--- src/rtl/fetch_sequencer.sv ---
// fetch_sequencer: instruction-fetch controller. Owns the PC driving a
// combinational ROM and registers each fetched word into IF/ID. Sequences
// start, stall, branch/jump redirect with flush, and halt drain.
//
// Ports:
//   clk, reset (async, active-high)
//   start            - begin fetch from IDLE or HALTED
//   stall            - hold PC and IF/ID
//   redirect_valid   - taken branch/jump; redirect_dir 1=fwd, 0=back
//   redirect_base    - PC of branching instruction
//   redirect_offset  - displacement magnitude
//   pc               - ROM address (registered)
//   rom_inst         - ROM data for pc
//   if_inst, if_pc, if_valid - IF/ID register
//   halted           - fetch stopped
//   fetch_count, stall_count - perf counters
//
// Optional feature macro: FETCH_PERF_CNT_EN enables the saturating perf
// counters; without it both counter outputs are tied to zero.

module fetch_sequencer #(
   parameter int          PC_W      = 16,
   parameter int          INST_W    = 9,
   parameter int unsigned RESET_PC  = 1,
   parameter logic [4:0]  HALT_OP   = 5'b11010,
   parameter int          DRAIN_CYC = 3
) (
   input  logic              clk,
   input  logic              reset,
   input  logic              start,
   input  logic              stall,
   input  logic              redirect_valid,
   input  logic              redirect_dir,
   input  logic [PC_W-1:0]   redirect_base,
   input  logic [PC_W-1:0]   redirect_offset,
   output logic [PC_W-1:0]   pc,
   input  logic [INST_W-1:0] rom_inst,
   output logic [INST_W-1:0] if_inst,
   output logic [PC_W-1:0]   if_pc,
   output logic              if_valid,
   output logic              halted,
   output logic [15:0]       fetch_count,
   output logic [15:0]       stall_count
);

   localparam int DW = (DRAIN_CYC > 1) ? $clog2(DRAIN_CYC) : 1;
   localparam logic [DW-1:0]   D_LAST = DW'(DRAIN_CYC - 1);
   localparam logic [PC_W-1:0] RST_PC = PC_W'(RESET_PC);

   typedef enum logic [1:0] {
      S_IDLE,
      S_RUN,
      S_DRAIN,
      S_HALTED
   } state_t;

   state_t              state_q, state_d;
   logic [PC_W-1:0]     pc_q, pc_d;
   logic [INST_W-1:0]   inst_q, inst_d;
   logic [PC_W-1:0]     ipc_q, ipc_d;
   logic                valid_q, valid_d;
   logic                halted_q, halted_d;
   logic [DW-1:0]       dcnt_q, dcnt_d;

   logic [PC_W-1:0]     target;
   logic                is_halt;

   // Modulo 2^PC_W arithmetic; carries/borrows are dropped.
   assign target  = redirect_dir ? (redirect_base + redirect_offset)
                                 : (redirect_base - redirect_offset);
   assign is_halt = (rom_inst[INST_W-1 -: 5] == HALT_OP);

   always_comb begin
      state_d  = state_q;
      pc_d     = pc_q;
      inst_d   = inst_q;
      ipc_d    = ipc_q;
      valid_d  = valid_q;
      halted_d = halted_q;
      dcnt_d   = dcnt_q;
      unique case (state_q)
         S_IDLE: begin
            pc_d    = RST_PC;
            valid_d = 1'b0;
            if (start) state_d = S_RUN;
         end
         S_RUN: begin
            if (redirect_valid) begin
               pc_d    = target;
               valid_d = 1'b0;
            end else if (!stall) begin
               inst_d  = rom_inst;
               ipc_d   = pc_q;
               valid_d = 1'b1;
               // Halt word: stop advancing the PC and start draining.
               if (is_halt) begin
                  state_d = S_DRAIN;
                  dcnt_d  = '0;
               end else begin
                  pc_d = pc_q + PC_W'(1);
               end
            end
         end
         S_DRAIN: begin
            // A redirect here means the halt was on a wrong path.
            if (redirect_valid) begin
               pc_d    = target;
               valid_d = 1'b0;
               state_d = S_RUN;
            end else if (!stall) begin
               valid_d = 1'b0;
               if (dcnt_q == D_LAST) begin
                  state_d  = S_HALTED;
                  halted_d = 1'b1;
               end else begin
                  dcnt_d = dcnt_q + DW'(1);
               end
            end
         end
         S_HALTED: begin
            valid_d = 1'b0;
            if (start) begin
               pc_d     = RST_PC;
               state_d  = S_RUN;
               halted_d = 1'b0;
            end
         end
         default: state_d = S_IDLE;
      endcase
   end

   always_ff @(posedge clk or posedge reset) begin
      if (reset) begin
         state_q  <= S_IDLE;
         pc_q     <= RST_PC;
         inst_q   <= '0;
         ipc_q    <= '0;
         valid_q  <= 1'b0;
         halted_q <= 1'b0;
         dcnt_q   <= '0;
      end else begin
         state_q  <= state_d;
         pc_q     <= pc_d;
         inst_q   <= inst_d;
         ipc_q    <= ipc_d;
         valid_q  <= valid_d;
         halted_q <= halted_d;
         dcnt_q   <= dcnt_d;
      end
   end

   assign pc       = pc_q;
   assign if_inst  = inst_q;
   assign if_pc    = ipc_q;
   assign if_valid = valid_q;
   assign halted   = halted_q;

`ifdef FETCH_PERF_CNT_EN
   logic [15:0] fcnt_q, fcnt_d;
   logic [15:0] scnt_q, scnt_d;
   logic        run_or_drain;
   logic        fetch_go;
   logic        stall_hit;
   logic        start_go;

   assign run_or_drain = (state_q == S_RUN) || (state_q == S_DRAIN);
   assign fetch_go  = (state_q == S_RUN) && !redirect_valid && !stall;
   assign stall_hit = run_or_drain && stall && !redirect_valid;
   assign start_go  = start &&
                      ((state_q == S_IDLE) || (state_q == S_HALTED));

   always_comb begin
      fcnt_d = fcnt_q;
      scnt_d = scnt_q;
      if (start_go) begin
         fcnt_d = '0;
         scnt_d = '0;
      end else begin
         if (fetch_go && fcnt_q != 16'hFFFF) fcnt_d = fcnt_q + 16'd1;
         if (stall_hit && scnt_q != 16'hFFFF) scnt_d = scnt_q + 16'd1;
      end
   end

   always_ff @(posedge clk or posedge reset) begin
      if (reset) begin
         fcnt_q <= '0;
         scnt_q <= '0;
      end else begin
         fcnt_q <= fcnt_d;
         scnt_q <= scnt_d;
      end
   end

   assign fetch_count = fcnt_q;
   assign stall_count = scnt_q;
`else
   assign fetch_count = 16'd0;
   assign stall_count = 16'd0;
`endif

endmodule

--- config.mk ---
export PLATFORM = ihp-sg13g2
export DESIGN_NAME = fetch_sequencer
export DESIGN_NICKNAME = d
export VERILOG_FILES = /design/src/rtl/fetch_sequencer.sv
export SDC_FILE = /design/constraint.sdc
export NUM_CORES = 1
export LEC_CHECK = 0
export BUFFER_PORTS_ARGS = -buffer_cell sg13g2_buf_2
export CAP_MARGIN = 20
export CORE_ASPECT_RATIO = 1.25
export CORE_MARGIN = 20
export CORE_UTILIZATION = 45
export DETAILED_ROUTE_END_ITERATION = 10
export PLACE_DENSITY = 0.7
export RECOVER_POWER = 25
export SLEW_MARGIN = 0
export SYNTH_ARGS = -nofsm -noshare
export SYNTH_HDL_FRONTEND = slang
export SYNTH_SLANG_ARGS = --single-unit
--- constraint.sdc ---
create_clock -name clk -period 3.82 [get_ports clk]
set_input_delay 0.955 -clock clk [delete_from_list [all_inputs] [get_ports clk]]
set_output_delay 0.955 -clock clk [all_outputs]
set_load 0.02 [all_outputs]
Word-level counts from Yosys, hierarchy flattened --
Index checks and enable logic that the tools add are counted.
Cells by class: muxes and demuxes 32, bitwise gates (word level) 2, reduce and logical (&&, ||, !) cells 10, equality and inequality tests 19, $add $sub $neg 4
Operators by type and width (number):
- $mux 16 | 6
- $pmux 16 s4 | 1
- $mux 2 | 13
- $ne 2x2->1 const B | 9
- $add 16x1->16 const B | 1
- $add 16x16->16 | 1
- $sub 16x16->16 | 1
- $ne 3x3->1 const B | 4
- $mux 1 | 8
- $reduce_and 7->1 | 1
- $eq 2x2->1 const B | 3
- $pmux 2 s3 | 1
- $reduce_and 6->1 | 1
- $eq 5x5->1 const B | 1
- $reduce_and 5->1 | 1
- $pmux 2 s2 | 1
- $reduce_and 4->1 | 1
- $reduce_bool 2->1 | 2
- $pmux 1 s3 | 1
- $reduce_and 3->1 | 1
- $add 2x1->2 const B | 1
- $eq 2x1->1 const B | 1
- $logic_not 2->1 | 1
- $ne 2x1->1 const B | 1
- other kinds (4) | 5
Word-level totals: input port bits 47, bits in registers 47

Longest topological paths before layout --
Gate-level depths: netlist of run 1.
word-level depth 5, gate-level depth with buffers 13

Least setup slack after synthesis of run 1 --
OpenSTA, ideal clock, no wires.
kind input to register, from in redirect_offset[2], to reg pc_q[15], in the netlist pc[15], stages on the path 12, setup slack 1.099 ns, arrival time 2.583 ns, setup time 0.138 ns, path through buf_2 nor4_2 and2_1 buf_4 a21oi_2 xor2_1 a22oi_1 o21ai_1 a21oi_1 nor4_2 mux2_1 a221oi_1
On the way: word-level cells in the longest chain between the ends 4, elaborated cells between the ends (all ways) 6, classes of those cells add/sub: 2; mux: 4
RTL lines:
- start: declaration | line 35 | input logic [PC_W-1:0] redirect_offset,
- $sub 16x16->16 or $add 16x16->16 (tied branches) | line 70, 69
- $mux 16 * | line 69 | assign target = redirect_dir ? (redirect_base + redirect_offset)
- $mux 16 (on tied branches) | line 106, 88
- $pmux 16 s4 * | line 81 | unique case (state_q)
- end signal: assignment | line 143 | pc_q <= pc_d;
- end: declaration | line 58 | logic [PC_W-1:0] pc_q, pc_d;
Mark *: on every way between the ends. The rest lies on a longest branch, timed or not. The select of a mux whose other input is x is not followed. A chain may end at the register's enable or synchronous reset.

Worst setup path after layout of run 1 --
from in redirect_offset[1], to reg pc_q[15], in the netlist pc[15]
Same word-level chain as after synthesis.

==> metrics.md, run 1 <==
| Metric | Value |
|---|---|
| Max cap viols | 0 |
| Worst-Skew Late Latency | 230 ps |
| Max-fanout violation count | 0 |
| Worst Path Max Fanout | 8 |
| Starting DRT DRC Count | 278 |
| Post-route cell area | 8030 um^2 |
| Final ANT Viol Nets | 0 |
| Distinct cells, synth | 35 |
| Clock root buffer | buf_4 |
| Share of cells above drive strength 1 | 14.2% |
| Vias in the first global route | 3876 |
| Worst hold margin | 296 ps |
| NumNets Final | 687 |
| # fillers | 941 |
| Metal4 wire length | 439 um |
| WL per Instance | 24.5 um |
| NetSw | 0.444 mW |
| Register bit count reported by yosys | 47 |
| Die Area | 28000 um^2 |
| Max frequency | 347 MHz |
| Int Power | 1.11 mW |
| Via Count | 3908 |
| Synth area leaders | dfrbpq_1, o21ai_1, mux2_1, buf_1, nor2_1 |
| Port buffer count | 89 |
| WP data required | 3910 ps |
| Gr ovfl total | 0 |
| Clock share of power | 12.3% |
| Yosys top cell area share | 31.7% |
| Synth warn | 1 |
| Metal2 Wirelength | 8.20 mm |
| Synth Flop Type | dfrbpq_1 |
| Die extent in x | 154 um |
| H-tree levels | 3 |
| CTS Buf Count | 9 |
| Seq pwr share | 57.4% |
| Post-Synthesis Cells | 545 |
| Sw frac | 28.6% |
| Worst-margin pin slew | 283 ps |
| Worst Clk Skew | 8.70 ps |
| Crit Path Category | input pin to flip-flop |
| Clk slew on worst S/H paths | 50 ps |
| Diodes inserted | 0 |
| Clk sink count | 47 |
| Tapcells inserted | 0 |
| Max-slew headroom | 88.7% |
| Count of final setup violators | 0 |
| Hold Buf Count CTS | 0 |
| Area delta synth->final | 10.6% |
| CP Launch Type | input pin |
| Synth area leader | dfrbpq_1 |
| Dpl cells | 629 |
| Initial antenna violation count | 0 |
| Status | finished, final reports clean |
| Post-cts resize count | 0 |
| Total GRT Usage | 7.56% |
| Total power | 1.55 mW |
| Routability cong. | 0.563 |
| Post-DP Area | 7920 um^2 |
| Vias per inst | 6.12 |
| Register area | 2300 um^2 |
| Netlist Area Pre-Place | 7260 um^2 |
| Leakage Power | 491 nW |
| Pwr/cell area | 193 nW/um^2 |
| Hold_sp | if_pc[4]$_DFFE_PP0P_ |
| Final wirelength | 15.7 mm |
| Register area share after synthesis | 31.7% |
| Final Hold Viols | 0 |
| CORE AREA | 15400 um^2 |
| Crit path DAT | 2970 ps |
| Starting Density | 47.1% |
| Post-CTS Setup Bufs | 0 |
| Clock buffer depth | 2 |
| Critical Path Source | redirect_offset[1] |
| RSZ-0062 raised after global routing | false |
| Max-slew violations | 0 |
| Detailed-routed wire length on Metal3 | 7.02 mm |
| Critical Path End Type | flip-flop |
| Peak VDD IR | 3.78 mV |
| Pin count of the biggest net entering global routing | 9 |
| DR DRC count | 0 |
| Post-Layout Cell Count | 639 |
| DP HPWL | 13.1 mm |
| Setup TNS | 0 ps |
| TritonCTS clock tree | done |
| IO Pins | 122 |
| First-pass GRT wire length | 24.7 mm |
| Area taken by multi-input logic gates | 4170 um^2 |
| FP Rows | 36 |
| Mean area per synthesized cell | 13.3 um^2 |
| Hold Crit Class | flip-flop to flip-flop |
| Combinational power share | 30.3% |
| Die span in y | 182 um |
| DRT Pass-1 Iters | 4 |
| Final min period | 2880 ps |
| Worst r2r src | pc[1]$_DFFE_PP0P_ |
| Period utilization | 75.3% |
[worst max-delay path, stage by stage]
cell and delay (ps):
buf_2 60, buf_1 150, nor4_2 230, and2_1 230, a21oi_2 110, xor2_1 210, a22oi_1 170, o21ai_1 170
a21oi_1 120, nor4_2 240, mux2_1 210, a221oi_1 130
[metal layers]
metal   vias up  share of wire (%)  track usage, %
Metal5        -                  0               0
Metal4        0                2.8          0.0488
Metal3       99                 45            11.6
Metal2     1766                 52            19.5
Metal1     2043                  -               -
[cell usage after synthesis (13+ instances only)]
cell / instances
a21oi_1: 35
a22oi_1: 17
and2_1: 14
buf_1: 58
dfrbpq_1: 47
inv_1: 32
mux2_1: 26
nand2_1: 38
nand3_1: 15
nand4_1: 13
nor2_1: 53
o21ai_1: 61
xnor2_1: 23
xor2_1: 14
[layout by cell type (no fill, tap or decap), types with 10 or more instances in the layout]
cell       n
a21oi_1   35
nand4_1   13
nand3_1   15
tielo     32
buf_2     73
buf_1     49
and2_1    14
dfrbpq_1  47
xnor2_1   23
nand2b_1  10
o21ai_1   61
nand2_1   38
mux2_1    26
a22oi_1   17
nor2_1    53
xor2_1    14
inv_1     33
nor3_1    10
[sequential cells by signal, summed over array words and instances, names as in the netlist]
signal / cells
if_valid: 1
if_pc: 16
halted: 1
dcnt_q: 2
if_inst: 9
state_q: 2
pc: 16
[power groups by stage]
| stage | combinational, mW | sequential [mW] | clock [mW] |
|---|---|---|---|
| 5_1_grt | 0.518 | 0.905 | 0.212 |
| 3_3_place_gp | 0.474 | 0.898 | 0 |
| 3_5_place_dp | 0.481 | 0.901 | 0 |
| 6_report | 0.470 | 0.891 | 0.191 |
| 2_1_floorplan | 0.264 | 0.950 | 0 |
| 4_1_cts | 0.483 | 0.894 | 0.194 |
[worst paths after layout]
path                                    endpoint  slack [ps]  cells past startpoint
max                           pc[15]$_DFFE_PP0P_         940                     12
min reg2reg                 if_pc[4]$_DFFE_PP0P_         300                      2
max reg2reg                   pc[14]$_DFFE_PP0P_        1950                     10
max in group asynchronous      pc[3]$_DFFE_PP0P_        2050                      5
min in group asynchronous  if_pc[13]$_DFFE_PP0P_        1030                      2
min                         if_pc[4]$_DFFE_PP0P_         300                      2
[metrics by stage]
stage          util, %  worst slack [ps]
2_1_floorplan        -              1100
3_3_place_gp      51.4               791
3_5_place_dp      51.4               701
4_1_cts           52.3               951
5_1_grt           52.1               737
6_report          52.1               942
[cell type report]
class,count,area share [%]
tie cells,32,2.89
inverters,32,2.17
flip-flops and latches,47,28.7
clock buffers,9,1.63
clock inverters,1,0.0678
repair buffers,122,12.7
multi-input cells,396,51.9
[cells by family after synthesis]
logic type / synth area share, %
AOI/OAI and AO/OA: 18.7
DFF: 31.7
other: 0.100
xor gates and xnor gates: 7.40
and+or+nand+nor: 24.8
muxes: 6.50
buffers and inverters: 10.8
Power figures use the tool's default switching activity.
==> run 2: changes to the inputs <==
Settings changed: PLACE_DENSITY 0.7 to 0.73.
Clock period 3.82 ns to 2.6 ns, I/O delays scaled along.
==> run 2 against run 1 <==
Against the previous run:
- combinational power rose by 48%
- sequential power rose by 47%
- via count fell by 0.84%
- global-route usage rose by 0.24 points
- utilization rose by 0.42 points
- critical path depth fell by 1
- worst setup slack got worse by 670 ps
- register-to-register slack got worse by 1200 ps
==> metrics.md, run 2 (synthesized netlist as in run 1, its figures left out) <==
| Metric | Value |
|---|---|
| Post-cts resize count | 0 (unchanged) |
| Slowest CP cell | nor4_2 |
| Die extent in x | 154 um (unchanged) |
| Share of cells above drive strength 1 | 14.0% (-0.20 points) |
| NetSw | 0.653 mW (+47%) |
| Final ANT Viol Nets | 0 (unchanged) |
| Clock buffer depth | 2 (unchanged) |
| H-tree levels | 3 (unchanged) |
| Pwr/cell area | 282 nW/um^2 (+46%) |
| Diodes inserted | 0 (unchanged) |
| WP data required | 2690 ps (-1220 ps) |
| TritonCTS clock tree | done |
| DP HPWL | 13.5 mm (+3.3%) |
| R2r setup slk | 750 ps (-1200 ps) |
| Port buffer count | 89 (unchanged) |
| Routing usage on Metal3 | 12.1% (+0.44 points) |
| Worst Path Max Fanout | 8 (unchanged) |
| Metal2 Use GR | 20.1% (+0.59 points) |
| Worst path most repeated cell | nor4_2 |
| Post-Layout Cell Count | 648 (+1.4%) |
| FP Rows | 36 (unchanged) |
| Post-CTS Setup Bufs | 0 (unchanged) |
| Crit path DAT | 2430 ps (-540 ps) |
| Commonest non-fill, non-tap cell in the layout | buf_2 |
| Total GRT Usage | 7.81% (+0.24 points) |
| Count of final setup violators | 0 (unchanged) |
| Final Hold Viols | 0 (unchanged) |
| Crit Path Category | input pin to flip-flop |
| Status | finished, final reports clean |
| Worst Path Buf+Inv | 1 (-1) |
| Peak VDD IR | 8.95 mV (+140%) |
| Worst r2r src | pc[1]$_DFFE_PP0P_ |
| Hold_sp | if_pc[4]$_DFFE_PP0P_ |
| Initial antenna violation count | 0 (unchanged) |
| Core Util, Final | 52.5% (+0.42 points) |
| Clk sink count | 47 (unchanged) |
| Die Area | 28000 um^2 (unchanged) |
| Dpl cells | 638 (+1.4%) |
| WHS Endpoint | if_pc[4]$_DFFE_PP0P_ |
| Gr ovfl total | 0 (unchanged) |
| Int Power | 1.63 mW (+47%) |
| DR DRC count | 0 (unchanged) |
| Max cap viols | 0 (unchanged) |
| Starting DRT DRC Count | 234 (-16%) |
| Worst Clk Skew | 6.32 ps (-2.38 ps) |
| Clk slew on worst S/H paths | 50 ps (about the same) |
| Clock share of power | 12.2% (about the same) |
| CTS Buf Count | 9 (unchanged) |
| Leakage Power | 494 nW (+0.77%) |
| Vias per inst | 5.98 (-2.2%) |
| Die span in y | 182 um (unchanged) |
| Worst Hold Depth | 2 (unchanged) |
| Via Count | 3875 (-0.84%) |
| Routability cong. | 0.569 (+1.1%) |
| Total power | 2.28 mW (+47%) |
| Max-slew headroom | 88.4% (-0.28 points) |
| Worst-margin pin slew | 290 ps (+7.03 ps) |
| Worst-Skew Late Latency | 230 ps (about the same) |
| CP peak stage delay | 210 ps (-30 ps) |
| Crit-path cells | buf_2 -> nor4_2 -> and2_1 -> a21oi_2 -> xor2_1 -> a22oi_1 -> o21ai_1 -> a21oi_1 -> nor4_2 -> mux2_1 -> a221oi_1 |
| Period utilization | 89.7% |
| WL per Instance | 24.6 um (+0.43%) |
| DRT Pass-1 Iters | 4 (unchanged) |
| IO Pins | 122 (unchanged) |
| Final wirelength | 15.9 mm (+1.8%) |
| Reg2reg end | pc[14]$_DFFE_PP0P_ |
| RSZ-0062 raised after global routing | false |
| Hold Crit Class | flip-flop to flip-flop |
| Max-slew violations | 0 (unchanged) |
| Setup TNS | 0 ps (unchanged) |
| Worst hold margin | 284 ps (-11.8 ps) |
| Commonest cells after routing, fill and taps aside | buf_2, o21ai_1, buf_1 |
| First-pass GRT wire length | 25.4 mm (+2.7%) |
| Sw frac | 28.6% (about the same) |
| Max-fanout violation count | 0 (unchanged) |
| CP Launch Type | input pin |
| Tapcells inserted | 0 (unchanged) |
| Max frequency | 429 MHz |
| Seq pwr share | 57.4% (about the same) |
| Reg2Reg Depth | 10 (unchanged) |
| CORE AREA | 15400 um^2 (unchanged) |
| Combinational power share | 30.4% (about the same) |
| Critical Path End Type | flip-flop |
| Clock root buffer | buf_4 |
| Area delta synth->final | 11.5% |
| NumNets Final | 696 (+1.3%) |
| Hold Buf Count CTS | 0 (unchanged) |
| Vias in the first global route | 3927 (+1.3%) |
| Starting Density | 47.1% (unchanged) |
| Crit-path leading delay family | compound AO/OA/AOI/OAI gates |
| Pin count of the biggest net entering global routing | 9 (unchanged) |
| Metal4 usage | 0.0163% (-0.033 points) |
| Final min period | 2330 ps |
| Most crowded layer after global routing | Metal2 |
-- run 2: cell count changes in the layout (fill, tap and decap cells not counted) --
cell | before | now
buf_1 | 49 | 58
-- run 2: worst register-to-register path, delay by kind of cell, from the launching register on --
family           cells  stage delay (ps)
flip-flops           1              240
XOR/XNOR             1              150
AND/OR/NAND/NOR      6             1080
AO/OA/AOI/OAI        3              260
-- run 2: final cells by class --
class                   instances  area, um^2
fillers                       906        7320
multi-input cells             396        4170
repair buffers                131        1080
flip-flops and latches         47        2300
tie cells                      32         232
inverters                      32         174
clock buffers                   9         131
clock inverters                 1        5.44
-- run 2: power by group through the flow --
stage               logic (mW)  clock network (mW)  registers (mW)
CTS                      0.714               0.285            1.32
finish                   0.694               0.278            1.31
global route             0.766               0.313            1.33
floorplan                0.388                   0            1.40
global placement         0.699                   0            1.32
detailed placement       0.711                   0            1.33
-- run 2: metrics by stage --
step                setup slack, ps  area, um^2
floorplan                       184        7480
global placement               93.8        7990
detailed placement             43.9        7990
CTS                             285        8120
global route                   76.0        8100
finish                          268        8100
-- run 2: worst max-delay path by stage --
stage                               to                from  cells after the start  slack [ps]
finish              pc[15]$_DFFE_PP0P_  redirect_offset[1]                     11         270
global route        pc[15]$_DFFE_PP0P_  redirect_offset[1]                     12          80
CTS                 pc[15]$_DFFE_PP0P_  redirect_offset[1]                     11         280
detailed placement  pc[12]$_DFFE_PP0P_  redirect_offset[3]                     13          40
global placement    pc[12]$_DFFE_PP0P_  redirect_offset[3]                     13          90
floorplan           pc[15]$_DFFE_PP0P_  redirect_offset[2]                     12         180
-- run 2: routing by layer --
layer	routed length (um)	part of all wire (%)
Metal5	0	0
Metal4	331	2.1
Metal2	8500	53
Metal3	7120	45
==> run 3: changes to the inputs <==
Settings changed: PLACE_DENSITY 0.73 to 0.72.
==> run 3 against run 2 <==
Against the previous run:
- count of clock-buffer cells in the layout unchanged
- final cell count down 0.62%
- power up 0.72%
- critical path type unchanged
- highest routed layer unchanged
==> metrics.md, run 3 (synthesized netlist as in run 1, its figures left out) <==
| Metric | Value |
|---|---|
| Status | finished, final reports clean |
| Pin count of the biggest net entering global routing | 9 (unchanged) |
| Initial antenna violation count | 0 (unchanged) |
| Tapcells inserted | 0 (unchanged) |
| Peak VDD IR | 4.92 mV (-45%) |
| Clk sink count | 47 (unchanged) |
| Combinational power share | 30.8% (+0.4 points) |
| CP peak stage delay | 240 ps (+30 ps) |
| Final Hold Viols | 0 (unchanged) |
| Crit Path Category | input pin to flip-flop |
| NumNets Final | 692 (-0.57%) |
| Die extent in x | 154 um (unchanged) |
| Worst path most repeated cell | nor4_2 |
| Setup TNS | 0 ps (unchanged) |
| Max cap viols | 0 (unchanged) |
| Int Power | 1.64 mW (+0.74%) |
| Port buffer count | 89 (unchanged) |
| IO Pins | 122 (unchanged) |
| Final wirelength | 15.9 mm (-0.31%) |
| Slowest CP cell | and2_1 |
| Post-Layout Cell Count | 644 (-0.62%) |
| DRT Pass-1 Iters | 4 (unchanged) |
| Crit path DAT | 2530 ps (+100 ps) |
| Final ANT Viol Nets | 0 (unchanged) |
| WL per Instance | 24.7 um (+0.31%) |
| Gr ovfl total | 0 (unchanged) |
| Share of cells above drive strength 1 | 16.8% (+2.7 points) |
| Max-fanout violation count | 0 (unchanged) |
| H-tree levels | 3 (unchanged) |
| Clock root buffer | buf_4 |
| Clock share of power | 12.2% (about the same) |
| Worst Path Max Fanout | 8 (unchanged) |
| First-pass GRT wire length | 24.8 mm (-2.2%) |
| Max frequency | 409 MHz (-4.6%) |
| Period utilization | 94.0% (+4.3 points) |
| Sw frac | 28.6% (about the same) |
| Pwr/cell area | 284 nW/um^2 (+0.70%) |
| Max-slew violations | 0 (unchanged) |
| Vias per inst | 6.16 (+3.0%) |
| DR DRC count | 0 (unchanged) |
| Final min period | 2440 ps (+112 ps) |
| Dpl cells | 634 (-0.63%) |
| Routability cong. | 0.564 (-0.88%) |
| Starting Density | 47.1% (unchanged) |
| TritonCTS clock tree | done |
| Clock buffer depth | 2 (unchanged) |
| Starting DRT DRC Count | 283 (+21%) |
| CORE AREA | 15400 um^2 (unchanged) |
| Commonest non-fill, non-tap cell in the layout | buf_2 |
| Worst-margin pin slew | 286 ps (-3.37 ps) |
| CP Launch Type | input pin |
| Leakage Power | 494 nW (-0.16%) |
| Post-CTS Setup Bufs | 0 (unchanged) |
| DP HPWL | 13.4 mm (-1.2%) |
| CTS Buf Count | 9 (unchanged) |
| Post-route cell area | 8100 um^2 (about the same) |
| Commonest cells after routing, fill and taps aside | buf_2, o21ai_1, nor2_1 |
| Hold Buf Count CTS | 0 (unchanged) |
| Vias in the first global route | 3880 (-1.2%) |
| Die span in y | 182 um (unchanged) |
| Clk slew on worst S/H paths | 50 ps (about the same) |
| NetSw | 0.657 mW (+0.66%) |
| Die Area | 28000 um^2 (unchanged) |
| Area delta synth->final | 11.5% (about the same) |
| Critical Path End Type | flip-flop |
| Metal4 wire length | 339 um (+2.4%) |
| Core Util, Final | 52.5% (about the same) |
| Worst hold margin | 295 ps (+11.4 ps) |
| Hold Crit Class | flip-flop to flip-flop |
| Crit-path cells | buf_2 -> nor4_2 -> and2_1 -> a21oi_2 -> xor2_1 -> a22oi_1 -> o21ai_1 -> a21oi_1 -> nor4_2 -> mux2_1 -> a221oi_1 |
| Post-cts resize count | 0 (unchanged) |
| Max-slew headroom | 88.6% (+0.13 points) |
| Post-DP Area | 7960 um^2 (-0.34%) |
| Diodes inserted | 0 (unchanged) |
| Total GRT Usage | 7.56% (-0.25 points) |
| Via Count | 3965 (+2.3%) |
| Detailed-routed wire length on Metal3 | 7.15 mm (+0.48%) |
| Count of final setup violators | 0 (unchanged) |
| Worst Clk Skew | 7.32 ps (+1.00 ps) |
| Seq pwr share | 57.0% (-0.4 points) |
| Worst-Skew Late Latency | 230 ps (about the same) |
| WP data required | 2680 ps (about the same) |
| Metal2 Wirelength | 8.40 mm (-1.1%) |
| RSZ-0062 raised after global routing | false |
| FP Rows | 36 (unchanged) |
-- run 3: cell count changes in the layout (fill, tap and decap cells not counted), sizes merged --
cell / delta
buf: -4
-- run 3: final cells by class --
class                           instances  area [um^2]
Sequential cell                        47         2300
Clock inverter                          1         5.44
Tie cell                               32          232
Timing Repair Buffer                  127         1090
Multi-Input combinational cell        396         4170
Inverter                               32          174
Fill cell                             907         7320
Clock buffer                            9          131
-- run 3: worst max-delay path, delay by kind of cell --
family | cells | cell delay (ps)
xor gates and xnor gates | 1 | 210
buffers and inverters | 1 | 110
and+or+nand+nor | 3 | 640
AOI/OAI and AO/OA | 5 | 710
muxes | 1 | 200
-- run 3: metrics by stage --
step                      total power [mW]  setup slack [ps]
after floorplan                       1.78               184
after global placement                2.02              87.3
after detailed placement              2.04             -45.4
after CTS                             2.32               189
after global routing                  2.42              63.7
final                                 2.30               156
-- run 3: worst paths after layout --
path                       cells past startpoint  slack, ps                  start               endpoint
min                                            2        300  if_pc[13]$_DFFE_PP0P_  if_pc[13]$_DFFE_PP0P_
max in group asynchronous                      4       1340                  reset   if_pc[6]$_DFFE_PP0P_
max reg2reg                                   10        730      pc[1]$_DFFE_PP0P_     pc[14]$_DFFE_PP0P_
max                                           11        160     redirect_offset[1]     pc[15]$_DFFE_PP0P_
min in group asynchronous                      2        750                  reset     pc[11]$_DFFE_PP0P_
min reg2reg                                    2        300  if_pc[13]$_DFFE_PP0P_  if_pc[13]$_DFFE_PP0P_
-- run 3: per-layer routing --
| layer | vias to the layer above | track usage, % | part of all wire (%) |
|---|---|---|---|
| Metal4 | 0 | 0 | 2.1 |
| Metal2 | 1825 | 19.5 | 53 |
| Metal5 | - | 0 | 0 |
| Metal3 | 90 | 11.7 | 45 |
| Metal1 | 2050 | - | - |
-- run 3: power by group through the flow --
stage | Combinational, mW | Clock (mW) | Sequential [mW]
after floorplan | 0.388 | 0 | 1.40
after global placement | 0.697 | 0 | 1.32
after detailed placement | 0.711 | 0 | 1.32
after CTS | 0.714 | 0.288 | 1.31
after global routing | 0.777 | 0.312 | 1.33
final | 0.708 | 0.281 | 1.31
